### src/rtl/game_pkg.sv
`default_nettype none
// +----------------------------------------------------------------------------+
// | Package     : game_pkg                                                     |
// | Description : Shared definitions for the tug-of-war game: round sequencer  |
// |               state encoding and default timing constants reused by the    |
// |               score logic and the tests.                                   |
// | Revision    : 1.0  initial release                                         |
// +----------------------------------------------------------------------------+
package game_pkg;

  // Round sequencer state encoding
  localparam logic [2:0] ST_IDLE_ENC   = 3'd0;
  localparam logic [2:0] ST_GATHER_ENC = 3'd1;
  localparam logic [2:0] ST_WAIT_ENC   = 3'd2;
  localparam logic [2:0] ST_FAKE_ENC   = 3'd3;
  localparam logic [2:0] ST_CUE_ENC    = 3'd4;

  typedef enum logic [2:0] {
    S_IDLE   = ST_IDLE_ENC,
    S_GATHER = ST_GATHER_ENC,
    S_WAIT   = ST_WAIT_ENC,
    S_FAKE   = ST_FAKE_ENC,
    S_CUE    = ST_CUE_ENC
  } state_t;

  // Default timing constants (in prescaler ticks unless noted)
  localparam int DEF_WAIT_BITS  = 4;  // random delay word width (bits)
  localparam int DEF_MIN_WAIT   = 2;  // minimum pre-cue delay
  localparam int DEF_CUE_TICKS  = 8;  // slow reaction window; fast is half
  localparam int DEF_FAKE_TICKS = 2;  // fake cue lamp duration
  localparam int DEF_MAX_FAKE   = 2;  // consecutive fakes before a forced real cue

endpackage : game_pkg
`default_nettype wire

### src/rtl/rand_gather.sv
`default_nettype none
// +----------------------------------------------------------------------------+
// | Module      : rand_gather                                                  |
// | Description : Serial collector for the random delay word. Shifts one LFSR  |
// |               bit per enabled clock and flags the cycle in which the last  |
// |               bit arrives; the full word is presented combinationally in   |
// |               that cycle so the caller can use it without extra latency.   |
// | Ports       : clk, rst (async, active-low)                                 |
// |               load     - restart collection (bit counter to 0)             |
// |               shift    - accept rand_bit this clock                        |
// |               rand_bit - LFSR delay bit                                    |
// |               word     - {stored bits, rand_bit}, MSB = oldest bit         |
// |               done     - shift active and this is the last bit             |
// | Revision    : 1.0  initial release                                         |
// +----------------------------------------------------------------------------+
module rand_gather #(
  parameter int WAIT_BITS = 4
) (
  input  logic                 clk,
  input  logic                 rst,
  input  logic                 load,
  input  logic                 shift,
  input  logic                 rand_bit,
  output logic [WAIT_BITS-1:0] word,
  output logic                 done
);

  localparam int CNT_W = $clog2(WAIT_BITS + 1);

  // Only WAIT_BITS-1 bits are stored: the last bit is taken straight from
  // rand_bit in the completing cycle, so the oldest bit never has to be kept
  // beyond the point where the word is consumed.
  logic [WAIT_BITS-2:0] sreg;
  logic [CNT_W-1:0]     cnt;

  assign word = {sreg, rand_bit};
  assign done = shift && (cnt == CNT_W'(WAIT_BITS - 1));

  always_ff @(posedge clk or negedge rst) begin
    if (!rst) begin
      sreg <= '0;
      cnt  <= '0;
    end else if (load) begin
      cnt  <= '0;
    end else if (shift) begin
      sreg <= word[WAIT_BITS-2:0];
      cnt  <= cnt + CNT_W'(1);
    end
  end

endmodule : rand_gather
`default_nettype wire

### src/rtl/cue_scheduler.sv
`default_nettype none
// +----------------------------------------------------------------------------+
// | Module      : cue_scheduler                                                |
// | Description : Round sequencer for the tug-of-war game. Collects a random   |
// |               pre-cue delay, optionally shows fake cues, lights the real   |
// |               cue and judges the player buttons (foul, hit, tie, timeout). |
// | Ports       : clk, rst (async, active-low)                                 |
// |               tick        - time-base strobe from the prescaler            |
// |               start/abort - one-clk round begin / cancel requests          |
// |               rand_bit    - LFSR delay bit                                 |
// |               rand_fake   - LFSR fake-cue select                           |
// |               rand_speed  - LFSR window-speed select                       |
// |               btn_l/btn_r - debounced one-clk press pulses                 |
// |               cue, fake_cue, fast, busy                 - status/lamps     |
// |               hit_l/r, foul_l/r, round_done             - one-clk results  |
// | Revision    : 1.0  initial release                                         |
// +----------------------------------------------------------------------------+
module cue_scheduler
  import game_pkg::*;
#(
  parameter int WAIT_BITS  = DEF_WAIT_BITS,
  parameter int MIN_WAIT   = DEF_MIN_WAIT,
  parameter int CUE_TICKS  = DEF_CUE_TICKS,
  parameter int FAKE_TICKS = DEF_FAKE_TICKS,
  parameter int MAX_FAKE   = DEF_MAX_FAKE
) (
  input  logic clk,
  input  logic rst,
  input  logic tick,
  input  logic start,
  input  logic abort,
  input  logic rand_bit,
  input  logic rand_fake,
  input  logic rand_speed,
  input  logic btn_l,
  input  logic btn_r,
  output logic cue,
  output logic fake_cue,
  output logic fast,
  output logic busy,
  output logic hit_l,
  output logic hit_r,
  output logic foul_l,
  output logic foul_r,
  output logic round_done
);

  // One extra bit so word + MIN_WAIT cannot overflow
  localparam int DLY_W   = WAIT_BITS + 1;
  localparam int WIN_MAX = (CUE_TICKS > FAKE_TICKS) ? CUE_TICKS : FAKE_TICKS;
  localparam int WIN_W   = $clog2(WIN_MAX + 1);
  localparam int FC_W    = (MAX_FAKE < 1) ? 1 : $clog2(MAX_FAKE + 1);

  state_t             state, state_n;
  logic [DLY_W-1:0]   delay_cnt, delay_n;
  logic [WIN_W-1:0]   win_cnt, win_n;
  logic [FC_W-1:0]    fake_cnt, fake_cnt_n;
  logic               fake_sel, fake_sel_n;
  logic               cue_n, fake_cue_n, fast_n, busy_n;
  logic               hit_l_n, hit_r_n, foul_l_n, foul_r_n, round_done_n;

  logic               gather_load, gather_shift, gather_done;
  logic [WAIT_BITS-1:0] gather_word;

  rand_gather #(
    .WAIT_BITS (WAIT_BITS)
  ) u_rand_gather (
    .clk      (clk),
    .rst      (rst),
    .load     (gather_load),
    .shift    (gather_shift),
    .rand_bit (rand_bit),
    .word     (gather_word),
    .done     (gather_done)
  );

  // Next-state and registered-output logic. Priority: abort, then presses,
  // then tick-driven expiry.
  always_comb begin
    state_n      = state;
    delay_n      = delay_cnt;
    win_n        = win_cnt;
    fake_cnt_n   = fake_cnt;
    fake_sel_n   = fake_sel;
    cue_n        = cue;
    fake_cue_n   = fake_cue;
    fast_n       = fast;
    hit_l_n      = 1'b0;
    hit_r_n      = 1'b0;
    foul_l_n     = 1'b0;
    foul_r_n     = 1'b0;
    round_done_n = 1'b0;
    gather_load  = 1'b0;
    gather_shift = 1'b0;

    if (abort) begin
      state_n    = S_IDLE;
      cue_n      = 1'b0;
      fake_cue_n = 1'b0;
    end else begin
      case (state)
        S_IDLE: begin
          if (start) begin
            state_n     = S_GATHER;
            gather_load = 1'b1;
            fake_cnt_n  = '0;
          end
        end

        S_GATHER, S_WAIT, S_FAKE: begin
          if (btn_l || btn_r) begin
            // Any press before the real cue is a foul
            state_n      = S_IDLE;
            foul_l_n     = btn_l;
            foul_r_n     = btn_r;
            round_done_n = 1'b1;
            cue_n        = 1'b0;
            fake_cue_n   = 1'b0;
          end else if (state == S_GATHER) begin
            gather_shift = 1'b1;
            if (gather_done) begin
              state_n    = S_WAIT;
              delay_n    = {1'b0, gather_word} + DLY_W'(MIN_WAIT);
              fast_n     = rand_speed;
              fake_sel_n = rand_fake && (fake_cnt != FC_W'(MAX_FAKE));
            end
          end else if (tick) begin
            if (state == S_WAIT) begin
              if (delay_cnt <= DLY_W'(1)) begin
                if (fake_sel) begin
                  state_n    = S_FAKE;
                  fake_cue_n = 1'b1;
                  fake_cnt_n = fake_cnt + FC_W'(1);
                  win_n      = WIN_W'(FAKE_TICKS);
                end else begin
                  state_n = S_CUE;
                  cue_n   = 1'b1;
                  win_n   = fast ? WIN_W'(CUE_TICKS / 2) : WIN_W'(CUE_TICKS);
                end
              end else begin
                delay_n = delay_cnt - DLY_W'(1);
              end
            end else begin
              // FAKE: when the window runs out, roll a fresh delay
              if (win_cnt <= WIN_W'(1)) begin
                state_n     = S_GATHER;
                fake_cue_n  = 1'b0;
                gather_load = 1'b1;
                win_n       = '0;
              end else begin
                win_n = win_cnt - WIN_W'(1);
              end
            end
          end
        end

        S_CUE: begin
          if (btn_l || btn_r) begin
            // Simultaneous presses are a tie: round ends with no winner
            state_n      = S_IDLE;
            hit_l_n      = btn_l && !btn_r;
            hit_r_n      = btn_r && !btn_l;
            round_done_n = 1'b1;
            cue_n        = 1'b0;
          end else if (tick) begin
            if (win_cnt <= WIN_W'(1)) begin
              state_n      = S_IDLE;
              round_done_n = 1'b1;
              cue_n        = 1'b0;
              win_n        = '0;
            end else begin
              win_n = win_cnt - WIN_W'(1);
            end
          end
        end

        default: begin
          state_n    = S_IDLE;
          cue_n      = 1'b0;
          fake_cue_n = 1'b0;
        end
      endcase
    end

    busy_n = (state_n != S_IDLE);
  end

  always_ff @(posedge clk or negedge rst) begin
    if (!rst) begin
      state      <= S_IDLE;
      delay_cnt  <= '0;
      win_cnt    <= '0;
      fake_cnt   <= '0;
      fake_sel   <= 1'b0;
      cue        <= 1'b0;
      fake_cue   <= 1'b0;
      fast       <= 1'b0;
      busy       <= 1'b0;
      hit_l      <= 1'b0;
      hit_r      <= 1'b0;
      foul_l     <= 1'b0;
      foul_r     <= 1'b0;
      round_done <= 1'b0;
    end else begin
      state      <= state_n;
      delay_cnt  <= delay_n;
      win_cnt    <= win_n;
      fake_cnt   <= fake_cnt_n;
      fake_sel   <= fake_sel_n;
      cue        <= cue_n;
      fake_cue   <= fake_cue_n;
      fast       <= fast_n;
      busy       <= busy_n;
      hit_l      <= hit_l_n;
      hit_r      <= hit_r_n;
      foul_l     <= foul_l_n;
      foul_r     <= foul_r_n;
      round_done <= round_done_n;
    end
  end

endmodule : cue_scheduler
`default_nettype wire

### config.mk
export PLATFORM = ihp-sg13g2
export DESIGN_NAME = cue_scheduler
export DESIGN_NICKNAME = d
export VERILOG_FILES = /design/src/rtl/game_pkg.sv /design/src/rtl/rand_gather.sv /design/src/rtl/cue_scheduler.sv
export SDC_FILE = /design/constraint.sdc
export NUM_CORES = 1
export LEC_CHECK = 0
export BUFFER_PORTS_ARGS = -buffer_cell sg13g2_buf_2
export CAP_MARGIN = 25
export CORE_UTILIZATION = 55
export DETAILED_ROUTE_END_ITERATION = 8
export PLACE_DENSITY_LB_ADDON = 0.1
export SETUP_SLACK_MARGIN = 0.3
export SKIP_CTS_REPAIR_TIMING = 1
export SLEW_MARGIN = 5
export SYNTH_ARGS = -nofsm -noshare
export SYNTH_HDL_FRONTEND = slang
export SYNTH_HIERARCHICAL = 1
export SYNTH_SLANG_ARGS = --single-unit
### constraint.sdc
create_clock -name clk -period 2.25 [get_ports clk]
set_clock_uncertainty 0.05 [all_clocks]
set_input_delay 0.225 -clock clk [delete_from_list [all_inputs] [get_ports clk]]
set_output_delay 0.225 -clock clk [all_outputs]
set_load 0.005 [all_outputs]
==> results of run 1 <==
## power groups by stage
stage	logic [mW]	clock network [mW]	registers, mW
floorplan	0.0418	0	0.746
global placement	0.0662	0	0.747
detailed placement	0.0680	0	0.748
CTS	0.0684	0.276	0.740
global route	0.0775	0.300	0.741
finish	0.0699	0.271	0.740
## worst paths after layout
check | end | slack [ps] | startpoint
hold reg to reg | fake_cue | 260 | fake_cue
hold / removal | hit_l | 140 | btn_r
min in group asynchronous | win_cnt[3] | 170 | rst
setup reg to reg | delay_cnt[3] | 450 | state[0]
max in group asynchronous | delay_cnt[1] | 1550 | rst
setup / recovery | delay_cnt[3] | 450 | state[0]
## cell type report
type / count / area (um^2)
clock inverter: 2 / 10.9
fill: 280 / 1930
timing repair buffer: 30 / 250
multi-input combinational: 148 / 1480
sequential: 30 / 1470
inverter: 7 / 38.1
clock buffer: 9 / 131
## logic make-up (layout without fill, tap and decap cells)
| group | count (synthesis) | count (layout) |
|---|---|---|
| buf+inv | 12 | 48 |
| simple gates | 91 | 91 |
| xor+xnor | 4 | 4 |
| flops | 30 | 30 |
| mux | 4 | 4 |
| compound gates | 49 | 49 |
## stage by stage
step	power, mW	hold WS (ps)
detailed placement	0.816	243
finish	1.08	142
global placement	0.813	238
CTS	1.09	130
global route	1.12	122
floorplan	0.788	221
## critical path: stages, from the launching register on
cell             delay [ps]
sg13g2_dfrbpq_1         210
sg13g2_nor2b_2          150
sg13g2_nor2b_2          150
sg13g2_and2_1           140
sg13g2_nand3_1          140
sg13g2_nor2_1           130
sg13g2_nor2b_1          150
sg13g2_nand2_1          100
sg13g2_a21oi_2           80
sg13g2_buf_1            170
sg13g2_o21ai_1           90
sg13g2_a22oi_1          100
## placed cells by master (no fill, tap or decap), drive strengths merged, types with 3 or more instances in the layout
| cell | count |
|---|---|
| nor2 | 22 |
| nor4 | 3 |
| dfrbpq | 30 |
| and2 | 6 |
| or2 | 4 |
| nand3 | 9 |
| o21ai | 23 |
| nand2b | 6 |
| nor3 | 7 |
| a22oi | 9 |
| nand2 | 14 |
| nand3b | 4 |
| mux2 | 4 |
| buf | 39 |
| inv | 9 |
| nor2b | 10 |
| xor2 | 3 |
| a21oi | 15 |
## flip-flops by register name, summed over array words and instances (netlist names)
register,cells
state,3
win_cnt,4
cue,1
fake_cnt,2
round_done,1
foul_l,1
fake_sel,1
hit_r,1
fast,1
u_rand_gather/sreg,3
foul_r,1
u_rand_gather/cnt,3
busy,1
fake_cue,1
delay_cnt,5
hit_l,1
## per-layer routing
metal	part of all wire [%]	track usage, %
Metal5	0.23	0
Metal2	53	17.7
Metal4	4.0	0.121
Metal3	43	9.60
==> impl_metrics.yaml, run 1 <==
final_layout:
  final_core_util_pct: 63.6
  drive_gt1_share_pct: 17.7
  num_antenna_cells: 0
  nets_final: 236
  design_area_um2: 3380
  final_std_cells_w_o_fill: 226
  syn_to_final_growth_pct: 10.6
synth:
  synthFlopType: "sg13g2_dfrbpq_1"
  mappedNetlistNets: 200
  post_synth_xor_area_fraction_pct: 1.90
  synth_compound_area_share_pct: 15.7
  synth.top_cell.area_share_pct: 48.1
  yosys-top-cells-count: "sg13g2_dfrbpq_1, sg13g2_o21ai_1, sg13g2_nor2_1"
  yosys.cell_count.top_type: "sg13g2_dfrbpq_1"
  synth_cell_type_count: 31
  synth_comb_area_leader: "simple AND/OR/NAND/NOR gates"
  synth.yosys.warnings: 4
  synth_area_um2: 3060
  number_of_register_bits_inferred_by_synthesis: 30
  synth.area.top_cells: "sg13g2_dfrbpq_1, sg13g2_o21ai_1, sg13g2_nor2_1"
  simple_gate_fraction_of_synth_area_pct: 28.4
  yosys-mux-area-fraction_pct: 2.38
  ys_seq_area_share_pct: 48.1
  syn_inst: 190
  synth_area_per_cell_um2: 16.1
  largest_area_contributor_in_the_synthesized_netlist: "sg13g2_dfrbpq_1"
floorplan:
  tap_cells: 0
  design.core.area_um2: 5310
  die_area_um2: 12000
  design.portCount: 19
  placement_rows: 19
  chipHeight_um: 110
  fp.dieW_um: 110
  start_util_pct: 57.6
routing:
  metal4_length_um: 211
  detail_route.first_pass.iterations: 4
  metal3RoutedLength_um: 2250
  wl_metal2_um: 2770
  drt-total-wl_um: 5250
  detail_route.iter0.violations: 102
  avgRoutedWirePerCell_um: 23.2
  via_count: 1493
  drc_errors: 0
  antenna_nets_post_route: 0
  routed_via_density: 6.61
global_routing:
  grt_usage_pct: 6.57
  grt_start_max_net_pins: 9
  grt_pass1_wl_um: 8580
  antenna_found_initial: 0
  vias_in_the_first_global_route: 1488
  grt_remaining_overflow: 0
pwr:
  power.net_switching_mw: 0.172
  pwr-share-clk_pct: 25.0
  vdd_drop_max_v: 0.00304
  p_sw_share_pct: 15.9
  power_report.internal_total_mw: 0.909
  comb_power_share_pct: 6.5
  power_leakage_nw: 135
  seq_power_share_pct: 68.5
  cellPowerDensity_nw_per_um2: 320
setup_path:
  setup.worst_path.start_class: "flip-flop"
  data_arrival_at_the_endpoint_of_the_critical_path_ps: 1830
  worst-r2r-cell-count: 11
  critical_path_required_ps: 2290
  worst_setup_path_end_kind: "flip-flop"
  worst-setup-path-type: "flip-flop to flip-flop"
  cp_max_fo: 8
timing:
  relative_slew_slack_pct: 87.3
  grt_setup_unrepaired: "false"
  timing.final.hold_violations: 0
  fanout_violations: 0
  final.setup.tns_ps: 0
  worst_slew_pin_slew_ps: 318
  timing.final.crit_share_pct: 79.8
  timing_max_transition_violations_final: 0
  fin_crit_ps: 1800
  finalSetupViolCount: 0
  max_clock_freq_mhz: 557
  setup_ws_ps: 455
flow_run:
  max_cap_viol_count: 0
worst_hold_path:
  worst_hold_path_type: "input pin to flip-flop"
  min_delay_path_depth: 2
place:
  gpl.final_weighted_congestion: 0.480
  detailed_place_hpwl_um: 4070
  placedCellCount: 213
  post_dp_cell_area_um2: 3220
  placement_setup_slack_ps: 422
  port-buffer-count: 18
clock_network:
  clock_insertion_delay_at_the_later_pin_of_the_skew_report_ps: 220
  clkSlewWorstSetupHoldPaths_ps: 30
  tritoncts_clock_tree: "built"
  clock_sinks: 30
  ctsHtreeMaxLevel: 3
  cts-buffers-inserted: 9
  clockBufferDepth: 2
  cts_root_buffer: "sg13g2_buf_4"
run_status:
  outcome: "completed"
(Power assumes the default switching activity.)
==> inputs of run 2 (changes only) <==
==> constraint.sdc (replaced) <==
create_clock -name clk -period 1.85 [get_ports clk]
set_clock_uncertainty 0.05 [all_clocks]
set_input_delay 0.185 -clock clk [delete_from_list [all_inputs] [get_ports clk]]
set_output_delay 0.185 -clock clk [all_outputs]
set_load 0.005 [all_outputs]
==> run 2 against run 1 <==
Total power is 26% higher; via count is 6.4% higher; largest power group unchanged; critical path depth stayed put; utilization is 3.0 points higher; first-iteration DRC count is 2.0% lower; sequential share of layout area is 1.9 points lower; largest cell class unchanged; worst hold slack worse by 43 ps; clock power is 36% higher.
==> impl_metrics.yaml, run 2 (synthesized netlist as in run 1, its figures left out) <==
clock_network:
  clkSlewWorstSetupHoldPaths_ps: 40
  clockBufferDepth: 2
  cts-buffers-inserted: 9
  tritoncts_clock_tree: "built"
  clock_sinks: 30
  clock_insertion_delay_at_the_later_pin_of_the_skew_report_ps: 220
  cts_root_buffer: "sg13g2_buf_4"
  ctsHtreeMaxLevel: 3
setup_path:
  worst_setup_path_end_kind: "flip-flop"
  worst-setup-path-type: "flip-flop to flip-flop"
  critical_path_required_ps: 1880
  data_arrival_at_the_endpoint_of_the_critical_path_ps: 1630
  cp_max_fo: 6
  setup.worst_path.start_class: "flip-flop"
timing:
  fin_crit_ps: 1600
  grt_setup_unrepaired: "true"
  timing_max_transition_violations_final: 0
  worst_slew_pin_slew_ps: 321
  final.setup.tns_ps: 0
  max_clock_freq_mhz: 627
  finalSetupViolCount: 0
  timing.final.crit_share_pct: 86.3
  fanout_violations: 0
  relative_slew_slack_pct: 87.2
  setup_ws_ps: 254
  timing.final.hold_violations: 0
final_layout:
  design_area_um2: 3540
  registers_with_the_most_flip_flops: "delay_cnt (5), win_cnt (4)"
  nFillCells: 274
  nets_final: 250
  mostFrequentLayoutCells: "sg13g2_buf_1, sg13g2_dfrbpq_1, sg13g2_o21ai_1"
  regMostFlops: "delay_cnt"
  num_antenna_cells: 0
  final_core_util_pct: 66.6
  syn_to_final_growth_pct: 15.8
  final_common_cell: "sg13g2_buf_1"
  largest_register_ffs: 5
  drive_gt1_share_pct: 18.8
routing:
  metal3RoutedLength_um: 2340
  antenna_nets_post_route: 0
  drc_errors: 0
  routed_via_density: 6.48
  drt-total-wl_um: 5610
  detail_route.first_pass.iterations: 4
  detail_route.iter0.violations: 100
  via_count: 1588
  avgRoutedWirePerCell_um: 22.9
  wl_metal2_um: 2940
  metal4_length_um: 312
floorplan:
  chipHeight_um: 110
  die_area_um2: 12000
  start_util_pct: 57.6
  design.core.area_um2: 5310
  design.portCount: 19
  placement_rows: 19
  tap_cells: 0
  fp.dieW_um: 110
place:
  gpl.final_weighted_congestion: 0.485
  port-buffer-count: 18
  post_dp_cell_area_um2: 3240
  detailed_place_hpwl_um: 4150
  placement_setup_slack_ps: 232
global_routing:
  antenna_found_initial: 0
  grt_pass1_wl_um: 8860
  grt_start_max_net_pins: 9
  grt_usage_pct: 6.65
  vias_in_the_first_global_route: 1505
  grt_remaining_overflow: 0
pwr:
  cellPowerDensity_nw_per_um2: 384
  vdd_drop_max_v: 0.00344
  power_leakage_nw: 127
  post_layout_power_mw: 1.36
run_status:
  outcome: "completed"
flow_run:
  max_cap_viol_count: 0
worst_hold_path:
  worst_hold_path_type: "input pin to flip-flop"
-- run 2: critical path, stage by stage, from the launching register on --
cell and delay [ps]:
sg13g2_dfrbpq_2 200, sg13g2_nor2b_2 140, sg13g2_nor2b_2 140, sg13g2_and2_2 130, sg13g2_nand3_1 120, sg13g2_nor2_2 90
sg13g2_nor2b_2 140, sg13g2_nand2_2 80, sg13g2_a21oi_2 120, sg13g2_buf_1 110, sg13g2_o21ai_1 50, sg13g2_a22oi_1 100
-- run 2: layout make-up --
| type | instances | area [um^2] | area share [%] |
|---|---|---|---|
| Clock buffer | 14 | 167 | 4.72 |
| Multi-Input combinational cell | 148 | 1490 | 42.2 |
| Timing Repair Buffer | 44 | 359 | 10.2 |
| Sequential cell | 30 | 1470 | 41.6 |
| Inverter | 7 | 38.1 | 1.08 |
| Clock inverter | 2 | 10.9 | 0.308 |
-- run 2: power by group --
part           internal (mW)  switching (mW)  total [mW]
logic                 0.0377          0.0508      0.0885
clock network          0.211           0.158       0.369
registers              0.890          0.0112       0.901
-- run 2: path summary, 6_finish.rpt --
check,depth (start not counted),slack (ps),from,end
min reg2reg,2,260,fake_cue,fake_cue
max,11,250,state[0],delay_cnt[4]
max reg2reg,11,250,state[0],delay_cnt[4]
min in group asynchronous,1,170,rst,fake_cnt[1]
min,2,100,abort,round_done
max in group asynchronous,3,1120,rst,u_rand_gather/sreg[2]
-- run 2: per-layer routing --
| metal | vias up | part of all wire (%) | GRT usage, % |
|---|---|---|---|
| Metal1 | 795 | - | - |
| Metal5 | - | 0.25 | 0 |
| Metal3 | 69 | 42 | 9.89 |
| Metal4 | 2 | 5.6 | 0 |
| Metal2 | 722 | 53 | 17.8 |
-- run 2: stage by stage --
stage                     hold WS (ps)  instances
after floorplan                    191        190
after global placement             238        214
after detailed placement           241        214
after CTS                         89.4        230
after global routing              91.3        245
final                             99.0        245
==> inputs of run 3 (changes only) <==
--- a/config.mk
+++ b/config.mk
@@ -7,7 +7,8 @@
 export LEC_CHECK = 0
 export BUFFER_PORTS_ARGS = -buffer_cell sg13g2_buf_2
 export CAP_MARGIN = 25
-export CORE_UTILIZATION = 55
+export CORE_ASPECT_RATIO = 1.75
+export CORE_UTILIZATION = 30
 export DETAILED_ROUTE_END_ITERATION = 8
 export PLACE_DENSITY_LB_ADDON = 0.1
 export SETUP_SLACK_MARGIN = 0.3
==> run 3 against run 2 <==
Critical path depth is 1 lower; flip-flop and latch count stayed put; die area is 56% higher; cell count is 3.7% lower; critical path type unchanged.
==> impl_metrics.yaml, run 3 (synthesized netlist as in run 1, its figures left out) <==
place:
  post_dp_cell_area_um2: 3240
  port-buffer-count: 18
  gpl.final_weighted_congestion: 0.471
  detailed_place_hpwl_um: 4760
floorplan:
  chipHeight_um: 169
  start_util_pct: 31.3
  die_area_um2: 18800
  design.portCount: 19
  placement_rows: 34
  tap_cells: 0
  fp.dieW_um: 111
  design.core.area_um2: 9750
setup_path:
  critical_path_required_ps: 1900
  worst_r2r_startpoint: "state[0]"
  worst_r2r_endpoint: "delay_cnt[3]"
  data_arrival_at_the_endpoint_of_the_critical_path_ps: 1520
  worst-setup-path-type: "flip-flop to flip-flop"
  reg2reg_setup_slack_ps: 370
  setup.worst_path.start_class: "flip-flop"
  cp_max_fo: 7
  worst-r2r-cell-count: 10
  worstSetupEndpoint: "delay_cnt[3]"
  worst_setup_path_end_kind: "flip-flop"
  timing.critical_path.from: "state[0]"
timing:
  timing.final.hold_violations: 0
  grt_setup_unrepaired: "true"
  fanout_violations: 0
  max_clock_freq_mhz: 678
  final.setup.tns_ps: 0
  relative_slew_slack_pct: 86.8
  worst_slew_pin_slew_ps: 331
  fin_crit_ps: 1480
  finalSetupViolCount: 0
  timing.final.crit_share_pct: 79.8
  timing_max_transition_violations_final: 0
clock_network:
  ctsHtreeMaxLevel: 3
  cts_root_buffer: "sg13g2_buf_4"
  tritoncts_clock_tree: "built"
  clock_sinks: 30
  clkSlewWorstSetupHoldPaths_ps: 40
  clockBufferDepth: 2
  clock_insertion_delay_at_the_later_pin_of_the_skew_report_ps: 230
  cts-buffers-inserted: 9
global_routing:
  grt_start_max_net_pins: 9
  grt_usage_pct: 4.82
  vias_in_the_first_global_route: 1497
  grt_pass1_wl_um: 9670
  antenna_found_initial: 0
  grt_remaining_overflow: 0
routing:
  detail_route.first_pass.iterations: 4
  drc_errors: 0
  avgRoutedWirePerCell_um: 25.7
  detail_route.iter0.violations: 89
  metal3RoutedLength_um: 2180
  antenna_nets_post_route: 0
  drt-total-wl_um: 6060
  metal4_length_um: 160
  wl_metal2_um: 3710
  routed_via_density: 6.21
  via_count: 1465
pwr:
  comb_power_share_pct: 6.4
  pwr-share-clk_pct: 27.8
  power_report.internal_total_mw: 1.14
  post_layout_power_mw: 1.37
  cellPowerDensity_nw_per_um2: 394
  vdd_drop_max_v: 0.00334
  seq_power_share_pct: 65.8
  p_sw_share_pct: 16.9
  power.net_switching_mw: 0.231
  power_leakage_nw: 402
final_layout:
  mostFrequentLayoutCells: "sg13g2_dfrbpq_1, sg13g2_o21ai_1, sg13g2_buf_1"
  design_area_um2: 3470
  registers_with_the_most_flip_flops: "delay_cnt (5), win_cnt (4)"
  final_common_cell: "sg13g2_dfrbpq_1"
  nets_final: 241
  syn_to_final_growth_pct: 13.7
  drive_gt1_share_pct: 19.9
  largest_register_ffs: 5
  num_antenna_cells: 0
  regMostFlops: "delay_cnt"
  nFillCells: 649
flow_run:
  max_cap_viol_count: 0
run_status:
  outcome: "completed"
worst_hold_path:
  min_delay_path_depth: 2
  hold_path.startpoint: "rand_speed"
  worst_hold_path_type: "input pin to flip-flop"
run 3: layer usage:
layer | vias up | global-route usage, % | share of wire, %
Metal3 | 32 | 6.14 | 36
Metal1 | 777 | - | -
Metal4 | 0 | 0 | 2.6
Metal2 | 656 | 14.1 | 61
Metal5 | - | 0 | 0
run 3: cell type report:
type / count / area [um^2] / area share [%]
multi-input cells: 148 / 1500 / 43.1
flip-flops and latches: 30 / 1470 / 42.4
repair buffers: 35 / 288 / 8.31
clock buffers: 14 / 167 / 4.81
inverters: 7 / 38.1 / 1.10
clock inverters: 2 / 10.9 / 0.313
run 3: how the worst min path moves through the flow:
| stage | endpoint | slack [ps] |
|---|---|---|
| after global routing | fast | 70 |
| after global placement | fake_cue | 250 |
| after detailed placement | cue | 240 |
| final | fast | 100 |
| after floorplan | round_done | 190 |
| after CTS | hit_l | 80 |
run 3: power groups by stage:
stage | Combinational, mW | Clock (mW) | Sequential [mW]
5_1_grt | 0.0987 | 0.425 | 0.901
2_1_floorplan | 0.0523 | 0 | 0.909
3_3_place_gp | 0.0861 | 0 | 0.910
4_1_cts | 0.0860 | 0.391 | 0.901
3_5_place_dp | 0.0854 | 0 | 0.911
6_report | 0.0882 | 0.380 | 0.900
run 3: metrics by stage:
stage / worst slack (ps) / std cells / hold WS, ps / util, %
floorplan: 276 / 190 / 191 / -
global placement: 315 / 214 / 247 / 33.3
detailed placement: 263 / 214 / 245 / 33.3
CTS: 248 / 230 / 84.7 / 35.1
global route: 289 / 236 / 69.4 / 35.6
finish: 374 / 236 / 98.1 / 35.6
run 3: worst max-delay path, cell delays in order, from the launching register on:
cell	delay (ps)
sg13g2_dfrbpq_2	190
sg13g2_nor2b_2	110
sg13g2_nor2b_2	120
sg13g2_and2_2	120
sg13g2_nand3_1	110
sg13g2_nor2_2	90
sg13g2_nor2b_2	130
sg13g2_nand2_2	70
sg13g2_a21oi_2	150
sg13g2_buf_2	140
sg13g2_a22oi_1	70
